--- config.mk ---
export PLATFORM = asap7
export DESIGN_NAME = axi_default_slave
export DESIGN_NICKNAME = d
export VERILOG_FILES = /design/src/rtl/axi_pkg.sv /design/src/rtl/axi_default_slave_rd.sv /design/src/rtl/axi_default_slave.sv
export SDC_FILE = /design/constraint.sdc
export NUM_CORES = 1
export LEC_CHECK = 0
export BUFFER_PORTS_ARGS = -buffer_cell BUFx2_ASAP7_75t_R
export CAP_MARGIN = 20
export CELL_PAD_IN_SITES_DETAIL_PLACEMENT = 1
export CELL_PAD_IN_SITES_GLOBAL_PLACEMENT = 1
export CORE_MARGIN = 1
export CORE_UTILIZATION = 30
export CORNER = TC
export CTS_CLUSTER_DIAMETER = 50
export CTS_CLUSTER_SIZE = 25
export DETAILED_ROUTE_END_ITERATION = 10
export PLACE_DENSITY = 0.89
export REMOVE_ABC_BUFFERS = 1
export SLEW_MARGIN = 20
export SYNTH_ARGS = -nofsm -noshare
export SYNTH_HDL_FRONTEND = slang
export SYNTH_HIERARCHICAL = 1
export SYNTH_MINIMUM_KEEP_SIZE = 0
export SYNTH_SLANG_ARGS = --single-unit
--- constraint.sdc ---
# times in ps, capacitances in fF
create_clock -name i_clk -period 620 [get_ports i_clk]
set_input_delay 93 -clock i_clk [delete_from_list [all_inputs] [get_ports i_clk]]
set_output_delay 93 -clock i_clk [all_outputs]
set_load 0.5 [all_outputs]
--- src/rtl/axi_pkg.sv ---
// Shared AXI definitions: response encodings, burst-length width and the
// FSM state types used by the default slave.
package axi_pkg;

    localparam int AXI_LEN_W = 8;

    localparam logic [AXI_LEN_W-1:0] LEN_ZERO = '0;
    localparam logic [AXI_LEN_W-1:0] LEN_ONE  = AXI_LEN_W'(1);

    localparam logic [1:0] RESP_OKAY   = 2'b00;
    localparam logic [1:0] RESP_EXOKAY = 2'b01;
    localparam logic [1:0] RESP_SLVERR = 2'b10;
    localparam logic [1:0] RESP_DECERR = 2'b11;

    typedef enum logic [1:0] {
        W_IDLE = 2'd0,
        W_DATA = 2'd1,
        W_RESP = 2'd2
    } wr_state_t;

    typedef enum logic {
        R_IDLE = 1'b0,
        R_DATA = 1'b1
    } rd_state_t;

endpackage

--- src/rtl/axi_default_slave_rd.sv ---
// Read half of the default slave: accepts one AR burst at a time and
// returns arlen+1 DECERR beats carrying the fill pattern.
module axi_default_slave_rd
    import axi_pkg::*;
#(
    parameter int          IDW        = 4,
    parameter int          DW         = 32,
    parameter logic [31:0] RDATA_FILL = 32'h0
) (
    input  logic                 i_clk,
    input  logic                 i_resetn,
    input  logic [IDW-1:0]       arid,
    input  logic [AXI_LEN_W-1:0] arlen,
    input  logic                 arvalid,
    output logic                 arready,
    output logic [IDW-1:0]       rid,
    output logic [DW-1:0]        rdata,
    output logic [1:0]           rresp,
    output logic                 rlast,
    output logic                 rvalid,
    input  logic                 rready
);

    localparam logic [DW-1:0] FILL_DW = DW'(RDATA_FILL);

    rd_state_t            state;
    logic [AXI_LEN_W-1:0] cnt;

    // Read FSM: cnt holds beats remaining after the one on the bus, so rlast
    // is precomputed and registered alongside the beat it qualifies.
    always_ff @(posedge i_clk or negedge i_resetn) begin
        if (!i_resetn) begin
            state   <= R_IDLE;
            arready <= 1'b0;
            rvalid  <= 1'b0;
            rlast   <= 1'b0;
            rid     <= '0;
            rdata   <= '0;
            rresp   <= RESP_OKAY;
            cnt     <= '0;
        end else begin
            case (state)
                R_IDLE: begin
                    if (arvalid && arready) begin
                        rid     <= arid;
                        cnt     <= arlen;
                        arready <= 1'b0;
                        rvalid  <= 1'b1;
                        rlast   <= (arlen == LEN_ZERO);
                        rresp   <= RESP_DECERR;
                        rdata   <= FILL_DW;
                        state   <= R_DATA;
                    end else begin
                        arready <= 1'b1;
                    end
                end
                R_DATA: begin
                    if (rvalid && rready) begin
                        if (rlast) begin
                            rvalid  <= 1'b0;
                            rlast   <= 1'b0;
                            arready <= 1'b1;
                            state   <= R_IDLE;
                        end else begin
                            cnt   <= cnt - 1'b1;
                            rlast <= (cnt == LEN_ONE);
                        end
                    end
                end
                default: state <= R_IDLE;
            endcase
        end
    end

endmodule

--- src/rtl/axi_default_slave.sv ---
// AXI4 default slave: terminates every unmapped write and read burst with
// DECERR while honouring the full handshake. Write and read paths run
// independently, one outstanding burst per direction.
// Optional macro AXI_DEFAULT_SLAVE_WLEN_CHECK_EN: write bursts end on the
// awlen+1 count instead of WLAST, and WLAST disagreement sets a sticky
// o_proto_err.
module axi_default_slave
    import axi_pkg::*;
#(
    parameter int          IDW        = 4,
    parameter int          AW         = 32,
    parameter int          DW         = 32,
    parameter logic [31:0] RDATA_FILL = 32'h0
) (
    input  logic                 i_clk,
    input  logic                 i_resetn,
    input  logic [IDW-1:0]       s_awid,
    input  logic [AW-1:0]        s_awaddr,
    input  logic [AXI_LEN_W-1:0] s_awlen,
    input  logic                 s_awvalid,
    output logic                 s_awready,
    input  logic [DW-1:0]        s_wdata,
    input  logic [DW/8-1:0]      s_wstrb,
    input  logic                 s_wlast,
    input  logic                 s_wvalid,
    output logic                 s_wready,
    output logic [IDW-1:0]       s_bid,
    output logic [1:0]           s_bresp,
    output logic                 s_bvalid,
    input  logic                 s_bready,
    input  logic [IDW-1:0]       s_arid,
    input  logic [AW-1:0]        s_araddr,
    input  logic [AXI_LEN_W-1:0] s_arlen,
    input  logic                 s_arvalid,
    output logic                 s_arready,
    output logic [IDW-1:0]       s_rid,
    output logic [DW-1:0]        s_rdata,
    output logic [1:0]           s_rresp,
    output logic                 s_rlast,
    output logic                 s_rvalid,
    input  logic                 s_rready,
    output logic                 o_proto_err
);

    wr_state_t      wstate;
    logic [IDW-1:0] awid_q;
    logic           w_term;
    logic           unused_ok;

`ifdef AXI_DEFAULT_SLAVE_WLEN_CHECK_EN
    logic [AXI_LEN_W-1:0] awlen_q;
    logic [AXI_LEN_W-1:0] wcnt;
    logic                 proto_err;

    // The burst length is authoritative; WLAST is only cross-checked.
    assign w_term      = (wcnt == awlen_q);
    assign o_proto_err = proto_err;
    assign unused_ok   = ^{s_awaddr, s_araddr, s_wdata, s_wstrb};

    // Beat counter and sticky WLAST-vs-count mismatch flag.
    always_ff @(posedge i_clk or negedge i_resetn) begin
        if (!i_resetn) begin
            awlen_q   <= '0;
            wcnt      <= '0;
            proto_err <= 1'b0;
        end else begin
            if (wstate == W_IDLE && s_awvalid && s_awready) begin
                awlen_q <= s_awlen;
                wcnt    <= '0;
            end
            if (s_wvalid && s_wready) begin
                wcnt <= wcnt + 1'b1;
                if (s_wlast != w_term)
                    proto_err <= 1'b1;
            end
        end
    end
`else
    assign w_term      = s_wlast;
    assign o_proto_err = 1'b0;
    assign unused_ok   = ^{s_awaddr, s_araddr, s_wdata, s_wstrb, s_awlen};
`endif

    // Write FSM: accept AW, sink W beats until the terminating beat, then
    // hold a DECERR B response until it is taken.
    always_ff @(posedge i_clk or negedge i_resetn) begin
        if (!i_resetn) begin
            wstate    <= W_IDLE;
            awid_q    <= '0;
            s_awready <= 1'b0;
            s_wready  <= 1'b0;
            s_bvalid  <= 1'b0;
            s_bid     <= '0;
            s_bresp   <= RESP_OKAY;
        end else begin
            case (wstate)
                W_IDLE: begin
                    if (s_awvalid && s_awready) begin
                        awid_q    <= s_awid;
                        s_awready <= 1'b0;
                        s_wready  <= 1'b1;
                        wstate    <= W_DATA;
                    end else begin
                        s_awready <= 1'b1;
                    end
                end
                W_DATA: begin
                    if (s_wvalid && s_wready && w_term) begin
                        s_wready <= 1'b0;
                        s_bvalid <= 1'b1;
                        s_bid    <= awid_q;
                        s_bresp  <= RESP_DECERR;
                        wstate   <= W_RESP;
                    end
                end
                W_RESP: begin
                    if (s_bvalid && s_bready) begin
                        s_bvalid  <= 1'b0;
                        s_awready <= 1'b1;
                        wstate    <= W_IDLE;
                    end
                end
                default: wstate <= W_IDLE;
            endcase
        end
    end

    axi_default_slave_rd #(
        .IDW        (IDW),
        .DW         (DW),
        .RDATA_FILL (RDATA_FILL)
    ) u_rd (
        .i_clk    (i_clk),
        .i_resetn (i_resetn),
        .arid     (s_arid),
        .arlen    (s_arlen),
        .arvalid  (s_arvalid),
        .arready  (s_arready),
        .rid      (s_rid),
        .rdata    (s_rdata),
        .rresp    (s_rresp),
        .rlast    (s_rlast),
        .rvalid   (s_rvalid),
        .rready   (s_rready)
    );

endmodule
==> results.txt, run 1 <==
DR iter-0 viols - 60
Number of fill cells - 565
CP max stage cell - DFFASRHQNx1
Die ar. - 129 µm²
R2R depth - 5
Skew final - 4.45 ps
#FFs+latches synth - 31
H-tree levels - 2
# rows - 34
Final setup fails - 0
Total CTS buffers - 5
Hold Buf Count CTS - 0
Clock latency on the worst-skew pair - 51 ps
Total power - 301 µW
VDD IR-drop max - 1.81 mV
Crit. End Element - flop
Die W - 11.4 µm
Worst Tran Pin Value - 141 ps
CP Data Required Time - 655 ps
Slew Limit Fails - 0
CTS tree - built
Initial Util - 30.7%
Synthesized area - 26.4 µm²
RR Startpoint - u_rd/state
Final hold vios - 0
Leak pwr - 0.0192 µW
Buf/Inv on CP - 1
Fmax - 3390 MHz
Die H - 11.4 µm
Sink Count - 31
Period Utilization, post-route - 47.6%
Root Driver - BUFx2
Layout net count - 397
Reg2reg setup slack - 325 ps
DRT Pass-1 Iters - 3
Number of global-route vias before repair - 1881
Gpl congestion - 0.522
Routed wire length - 530 µm
CP arrival - 330 ps
WS Path Type - flop to flop
Gr usage total - 5.21%
First-pass GRT wire length - 858 µm
Core Region - 85.8 µm²
Drt wl/cell - 1.59 µm
Routed via count - 1800
CP peak stage delay - 114 ps
DR DRC count - 0
Fin Hold WS - 55.3 ps
Critical path depth - 5
Max-Cap Viols - 0
Hold path cells - 1
Drt via density - 5.39
Post CTS Setup Buffer Count - 0
Worst Path Max Fanout - 14
Pwr Density - 9550 nW/µm²
Unrepaired setup endpoints after global routing - false
CP Cell Sequence - INVx2, OR2x2, OR5x1, NAND3x1, OA21x2
Largest area contributor in the netlist - DFFASRHQNx1
Slew margin rel. - 56.0%
Antenna-violating nets left - 0
Library cells used by synthesis - 35
Setup TNS - 0 ps
Synth-to-Final Area Change - 19.4%
CTS clk-pin slew, worst paths - 28 ps
Post-Syn Instances - 197
Yosys Warn Count - 33
Tmin final - 295 ps
Largest cells by area after synthesis - DFFASRHQNx1 45%, BUFx2 10%, AO21x1 4.3%
CTS resizes - 0
Syn Area/Cell - 0.134 µm²
Total grt overflow - 0
HP Class - flop to flop
Synth Flop Type - DFFASRHQNx1
Crit path max-delay family - flip-flops
Yosys top cell area share - 44.6%
Post-detail-place hpwl - 418 µm
Critical path launch point - u_rd/state
Hold_sp - s_bresp[0]
Number of diodes - 0
Status - finished clean
Pin count of the biggest net entering global routing - 32
Fraction of layout cells with a size suffix above 1 - 34.2%
Max clock buf depth - 2
Post-synth ARST share - 100%
Boundary pin count - 183
Worst Setup Start Kind - flop
I/O Buffers - 41
Post-synthesis sequential area ratio - 44.6%
## layer usage
| metal | global-route usage, % | wire, µm | vias to the layer above |
|---|---|---|---|
| M1 | - | - | 683 |
| M6 | 0 | 0 | 0 |
| M7 | 0 | 0 | - |
| M5 | 1.92 | 32 | 0 |
| M4 | 3.16 | 62 | 39 |
| M2 | 10.3 | 187 | 968 |
| M3 | 10.3 | 247 | 110 |
## power breakdown
part	switching (µW)	internal (µW)	total [µW]
combinational	61.0	72.4	133
clock	20.0	20.5	40.5
sequential	28.9	97.8	127
## path summary, 6_finish.rpt
kind,to
worst min-delay path,s_bresp[0]
worst max-delay path,u_rd/rlast
worst min register to register,s_bresp[0]
max in group asynchronous,u_rd/rid[3]
min in group asynchronous,s_bid[0]
worst max register to register,u_rd/rlast
## synth_stat cells, types with 2 or more instances
master / number
AO22x1: 2
DFFASRHQNx1: 31
AO21x1: 13
TIEHIx1: 2
OR2x2: 2
OA222x2: 2
OA211x2: 2
BUFx2: 36
AND3x1: 6
NAND2x1: 9
INVx1: 23
AOI21x1: 5
OA21x2: 9
OAI21x1: 4
OR4x1: 2
AO22x2: 2
NOR2x1: 7
AO21x2: 6
AND2x2: 9
AO32x1: 2
INVx4: 2
BUFx6f: 2
AND5x1: 2
INVx2: 3
TIELOx1: 2
OR3x1: 2
OR2x4: 2
## flip-flops by register name, summed over array words and instances, names as in the netlist, 2 cells and up
signal and cells:
u_rd/cnt 8, awid_q 4, s_bid 4, u_rd/rid 4, wstate 2
## layout make-up
class / instances / area (µm²) / share of cell area, %
sequential: 31 / 11.8 / 37.3
multi-input combinational: 94 / 9.81 / 31.2
timing repair buffer: 41 / 2.99 / 9.50
tie: 64 / 2.80 / 8.89
tap: 68 / 1.98 / 6.30
inverter: 28 / 1.36 / 4.31
clock buffer: 8 / 0.787 / 2.50
## cells in the final DEF (no fill, tap or decap), drive strengths merged, types with 3 or more instances in the layout
| cell type | n |
|---|---|
| TIEHI | 31 |
| AND5 | 3 |
| AND3 | 7 |
| AO21 | 19 |
| DFFASRHQN | 31 |
| BUF | 49 |
| AO22 | 4 |
| INV | 28 |
| TIELO | 33 |
| OR2 | 4 |
| NOR2 | 7 |
| AOI21 | 5 |
| OAI21 | 4 |
| OA21 | 9 |
| NAND2 | 9 |
| AND2 | 9 |
## kinds of logic after synthesis
group,after synthesis,synth area share [%]
buffers and inverters,68,17.5
AOI/OAI and AO/OA,47,19.3
and+or+nand+nor,47,17.9
DFF,31,44.6
other,4,0.664
## stage by stage
stage / instances / instance area (µm²) / setup WS (ps) / utilization [%]
5_1_grt: 334 / 31.5 / 312 / 36.7
4_1_cts: 334 / 31.5 / 322 / 36.7
3_3_place_gp: 326 / 30.7 / 332 / 35.8
6_report: 334 / 31.5 / 325 / 36.7
3_5_place_dp: 326 / 30.7 / 328 / 35.8
2_1_floorplan: 217 / 25.7 / 354 / -
No activity file was read; power rests on OpenSTA's default activity.
==> inputs of run 2 (changes only) <==
--- a/config.mk
+++ b/config.mk
@@ -10,12 +10,12 @@
 export CELL_PAD_IN_SITES_DETAIL_PLACEMENT = 1
 export CELL_PAD_IN_SITES_GLOBAL_PLACEMENT = 1
 export CORE_MARGIN = 1
-export CORE_UTILIZATION = 30
+export CORE_UTILIZATION = 25
 export CORNER = TC
 export CTS_CLUSTER_DIAMETER = 50
 export CTS_CLUSTER_SIZE = 25
 export DETAILED_ROUTE_END_ITERATION = 10
-export PLACE_DENSITY = 0.89
+export PLACE_DENSITY = 0.8
 export REMOVE_ABC_BUFFERS = 1
 export SLEW_MARGIN = 20
 export SYNTH_ARGS = -nofsm -noshare
==> constraint.sdc (replaced) <==
# times in ps, capacitances in fF
create_clock -name i_clk -period 250 [get_ports i_clk]
set_input_delay 37.5 -clock i_clk [delete_from_list [all_inputs] [get_ports i_clk]]
set_output_delay 37.5 -clock i_clk [all_outputs]
set_load 0.5 [all_outputs]
==> results.txt, run 2 (synthesis gave the netlist of run 1 again) <==
Die H - 12.3 µm (+7.9%)
H-tree levels - 2 (unchanged)
Slew Limit Fails - 0 (unchanged)
Max clock buf depth - 2 (unchanged)
Worst Path Max Fanout - 11 (-3)
Max reg flops - 8 (unchanged)
Number of global-route vias before repair - 1943 (+3.3%)
CP arrival - 279 ps (-51 ps)
Drt wl/cell - 1.58 µm (-0.31%)
Most flops, register - u_rd/cnt
Sink Count - 31 (unchanged)
Layout net count - 411 (+3.5%)
Status - finished clean
Fin Hold WS - 3.55 ps (-51.8 ps)
VDD IR-drop max - 4.97 mV (+170%)
# rows - 37 (+8.8%)
Root Driver - BUFx2
Final hold vios - 0 (unchanged)
Number of diodes - 0 (unchanged)
Clock latency on the worst-skew pair - 52 ps (about the same)
Leak pwr - 0.0208 µW (+8.7%)
Gr usage total - 4.57% (-0.64 points)
Drt via density - 5.34 (-0.88%)
Gpl congestion - 0.506 (-3.1%)
RR Startpoint - u_rd/arready
CP Cell Sequence - INVx4, AND3x4, AO21x2, BUFx3, OAI21x1, AO22x2
Die ar. - 151 µm² (+16%)
Routed wire length - 560 µm (+5.7%)
Final setup fails - 0 (unchanged)
Tmin final - 243 ps (-52.2 ps)
DR DRC count - 0 (unchanged)
CP peak stage delay - 81 ps (-33 ps)
Fraction of layout cells with a size suffix above 1 - 37.5% (+3.3 points)
Total CTS buffers - 5 (unchanged)
Core Region - 102 µm² (+19%)
Pwr Density - 23900 nW/µm² (+150%)
Initial Util - 25.9% (-4.9 points)
Max-Cap Viols - 0 (unchanged)
DR iter-0 viols - 18 (-70%)
M2 wire length - 195 µm (+4.3%)
CP max stage cell - DFFASRHQNx1
I/O Buffers - 41 (unchanged)
DR WL M4 - 65 µm (+4.8%)
Leading cell type in the layout, fill and taps excluded - BUFx2
Crit. End Element - flop
Boundary pin count - 183 (unchanged)
Multi-input gate area - 9.81 µm² (unchanged)
Placed Cells - 342 (+4.9%)
Critical path launch point - u_rd/arready
CP Data Required Time - 287 ps (-369 ps)
Antenna-violating nets left - 0 (unchanged)
Fin cells - 354 (+6.0%)
Crit path max-delay family - flip-flops
Routed via count - 1891 (+5.1%)
R2R depth - 6 (+1)
Die W - 12.3 µm (+7.9%)
M3 wire length - 263 µm (+6.5%)
Critical path depth - 6 (+1)
Worst Setup Start Kind - flop
HP Class - primary input to asynchronous set/reset pin
Skew final - 4.57 ps (+0.122 ps)
Post-detail-place hpwl - 454 µm (+8.4%)
Final core occ - 32.2% (-4.5 points)
Most frequent cells in the layout - 49 x BUFx2, 33 x TIELOx1, 31 x DFFASRHQNx1, 31 x TIEHIx1, 23 x INVx1
Fmax - 4120 MHz (+21%)
WS Path Type - flop to flop
Synth-to-Final Area Change - 24.7%
Pin count of the biggest net entering global routing - 32 (unchanged)
CTS tree - built
Buf/Inv on CP - 2 (+1)
Worst Tran Pin Value - 146 ps (+5.61 ps)
Total grt overflow - 0 (unchanged)
FF+latch area - 11.8 µm² (unchanged)
CTS clk-pin slew, worst paths - 32 ps (+4 ps)
Slew margin rel. - 54.2% (-1.8 points)
First-pass GRT wire length - 884 µm (+3.0%)
Number of fill cells - 614 (+8.7%)
DRT Pass-1 Iters - 4 (+1)
Period Utilization, post-route - 97.1% (+50 points)
==> run 2: report_power, final <==
part           internal, µW  total (µW)  leakage (µW)  switching [µW]
Combinational           207         384        0.0143             177
Clock                  51.9         104      0.000964            52.4
Sequential              242         296       0.00556            53.7
Total                   502         785        0.0208             283
==> run 2: worst register-to-register path, stage by stage, from the launching register on <==
cell         delay (ps)
DFFASRHQNx1          81
INVx4                13
AND3x4               27
AO21x2               43
BUFx3                34
OAI21x1               9
AO22x2               23
==> run 2: path summary, 6_finish.rpt <==
check	endpoint	slack (ps)
min in group i_clk	awid_q[0]	8
hold reg to reg	u_rd/rresp[0]	55
setup / recovery	u_rd/cnt[5]	7
max in group asynchronous	awid_q[0]	208
hold / removal	u_rd/rid[0]	4
setup reg to reg	u_rd/cnt[5]	7
==> run 2: cell type report <==
| class | count | area share (%) |
|---|---|---|
| multi-input cells | 94 | 29.9 |
| tie cells | 64 | 8.52 |
| clock inverters | 1 | 0.222 |
| inverters | 28 | 4.13 |
| flip-flops and latches | 31 | 35.8 |
| repair buffers | 55 | 12.7 |
| well taps | 74 | 6.57 |
| clock buffers | 7 | 2.26 |
==> run 2: stage by stage <==
step                area [µm²]  TNS [ps]  power, µW  worst slack [ps]
global route              32.9    -0.370        822            -0.370
finish                    32.9         0        785              7.20
global placement          31.7         0        674              16.5
detailed placement        31.7         0        686              13.3
floorplan                 25.7     -57.3        571             -15.8
CTS                       32.6         0        788              8.39
==> run 2: routing by layer <==
| metal | global-route usage (%) | share of wire (%) | vias up |
|---|---|---|---|
| M1 | - | - | 711 |
| M2 | 8.73 | 35 | 1028 |
| M3 | 9.27 | 47 | 111 |
| M4 | 2.71 | 12 | 41 |
| M5 | 1.73 | 6.3 | 0 |
| M6 | 0 | 0 | 0 |
| M7 | 0 | 0 | - |
==> run 2: repair_timing <==
action,in CTS,in global routing
gates resized for setup,0,0
hold buffers,0,3
setup endpoints to repair,0,1
setup buffers,0,1
endpoints found under the hold margin,0,3
==> inputs of run 3 (changes only) <==
==> constraint.sdc (replaced) <==
# times in ps, capacitances in fF
create_clock -name i_clk -period 250 [get_ports i_clk]
set_input_delay 0 -clock i_clk [delete_from_list [all_inputs] [get_ports i_clk]]
set_output_delay 0 -clock i_clk [all_outputs]
set_load 0.5 [all_outputs]
==> results.txt, run 3 (synthesis gave the netlist of run 1 again) <==
Max clock buf depth - 2 (unchanged)
Antenna-violating nets left - 0 (unchanged)
Period Utilization, post-route - 96.7% (-0.39 points)
R2R depth - 6 (unchanged)
HP Class - primary input to flop
Leak pwr - 0.0233 µW (+12%)
Unrepaired setup endpoints after global routing - false
Die W - 12.3 µm (unchanged)
Final worst slack - 8.16 ps (+0.966 ps)
Routed via count - 2019 (+6.8%)
Boundary pin count - 183 (unchanged)
Placed cell area - 31.7 µm² (unchanged)
Tmin final - 242 ps (-0.966 ps)
Core Region - 102 µm² (unchanged)
Clock latency on the worst-skew pair - 52 ps (about the same)
Drt wl/cell - 1.50 µm (-5.3%)
Skew final - 4.30 ps (-0.267 ps)
Reg2reg setup slack - 8 ps (about the same)
Total power - 800 µW (+1.9%)
Fraction of layout cells with a size suffix above 1 - 44.8% (+7.3 points)
Hold path cells - 4
Worst Setup Start Kind - flop
Initial Util - 25.9% (unchanged)
Total CTS buffers - 5 (unchanged)
Sink Count - 31 (unchanged)
Root Driver - BUFx2
Total grt overflow - 0 (unchanged)
Die H - 12.3 µm (unchanged)
Routed wire length - 586 µm (+4.6%)
Post-detail-place hpwl - 454 µm (unchanged)
DR DRC count - 0 (unchanged)
DR WL M4 - 61 µm (-6.2%)
Status - finished clean
Gpl congestion - 0.506 (unchanged)
Number of global-route vias before repair - 2143 (+10%)
Final hold vios - 0 (unchanged)
Fin Hold WS - 2.68 ps (-0.864 ps)
Critical path launch point - u_rd/arready
Dpl ws - 13.3 ps (unchanged)
Leading cell type in the layout, fill and taps excluded - BUFx2
DRT Pass-1 Iters - 4 (unchanged)
CTS tree - built
Synth-to-Final Area Change - 34.8%
WS Path Type - flop to flop
Max reg flops - 8 (unchanged)
Die ar. - 151 µm² (unchanged)
Fmax - 4140 MHz (+0.40%)
H-tree levels - 2 (unchanged)
Setup TNS - 0 ps (unchanged)
Crit. End Element - flop
Pin count of the biggest net entering global routing - 32 (unchanged)
VDD IR-drop max - 4.96 mV (-0.13%)
Most frequent cells in the layout - 87 x BUFx2, 33 x TIELOx1, 31 x DFFASRHQNx1, 31 x TIEHIx1, 23 x INVx1
Slew margin rel. - 56.2% (+2.0 points)
Final setup fails - 0 (unchanged)
Slew Limit Fails - 0 (unchanged)
Pwr Density - 22500 nW/µm² (-5.8%)
DR iter-0 viols - 33 (+15)
Worst Tran Pin Value - 140 ps (-6.26 ps)
CP Data Required Time - 287 ps (about the same)
Drt via density - 5.16 (-3.3%)
M3 wire length - 289 µm (+9.9%)
Fin area - 35.5 µm² (+8.2%)
# rows - 37 (unchanged)
Most flops, register - u_rd/cnt
Reg2reg end - u_rd/cnt[5]
CP arrival - 279 ps (about the same)
CP Capture Point - u_rd/cnt[5]
CTS clk-pin slew, worst paths - 31 ps (about the same)
CTS resizes - 0 (unchanged)
Number of fill cells - 636 (+3.6%)
Gr usage total - 4.87% (+0.29 points)
I/O Buffers - 41 (unchanged)
Max-Cap Viols - 0 (unchanged)
Worst Path Max Fanout - 11 (unchanged)
Number of diodes - 0 (unchanged)
First-pass GRT wire length - 951 µm (+7.6%)
M2 wire length - 201 µm (+3.1%)
RR Startpoint - u_rd/arready
Layout net count - 448 (+9.0%)
run 3: worst min-delay path by stage:
stage | from | to | slack [ps]
2_1_floorplan | i_resetn | awid_q[0] | -21
3_3_place_gp | s_awid[3] | awid_q[3] | 26
3_5_place_dp | s_awid[3] | awid_q[3] | 26
4_1_cts | s_arlen[7] | u_rd/cnt[7] | 0.3
5_1_grt | s_awid[0] | awid_q[0] | 0.7
6_report | s_arlen[0] | u_rd/cnt[0] | 3
run 3: repair_timing:
action | CTS | global route
hold buffers | 38 | 3
endpoints found under the hold margin | 52 | 3
setup buffers | 0 | 0
run 3: final cells by class:
type	count	area (µm²)	share of cell area [%]
Clock inverter	1	0.0729	0.205
Inverter	28	1.36	3.81
Multi-Input combinational cell	94	9.81	27.6
Sequential cell	31	11.8	33.1
Clock buffer	7	0.744	2.09
Tie cell	64	2.80	7.88
Timing Repair Buffer	92	6.85	19.3
Tap cell	74	2.16	6.07
run 3: worst max-delay path, stage by stage (launching register included):
cell         delay [ps]
DFFASRHQNx1          80
INVx4                12
AND3x4               27
AO21x2               43
BUFx3                32
OAI21x1               9
AO22x2               22
run 3: stage by stage:
stage / instances / util (%)
5_1_grt: 391 / 34.9
3_5_place_dp: 342 / 31.1
2_1_floorplan: 217 / -
3_3_place_gp: 342 / 31.1
4_1_cts: 388 / 34.6
6_report: 391 / 34.9
run 3: where the power goes:
part | internal, µW | switching, µW
clock | 51.9 | 52.4
sequential | 242 | 53.5
combinational | 219 | 181
run 3: metal layers:
metal  global-route usage, %  up-vias  share of wire (%)
M7                         0        -                  0
M6                         0        0                  0
M5                      1.68        0                5.8
M4                      2.58       39                 10
M3                      10.3      130                 49
M2                      9.15     1065                 34
M1                         -      785                  -
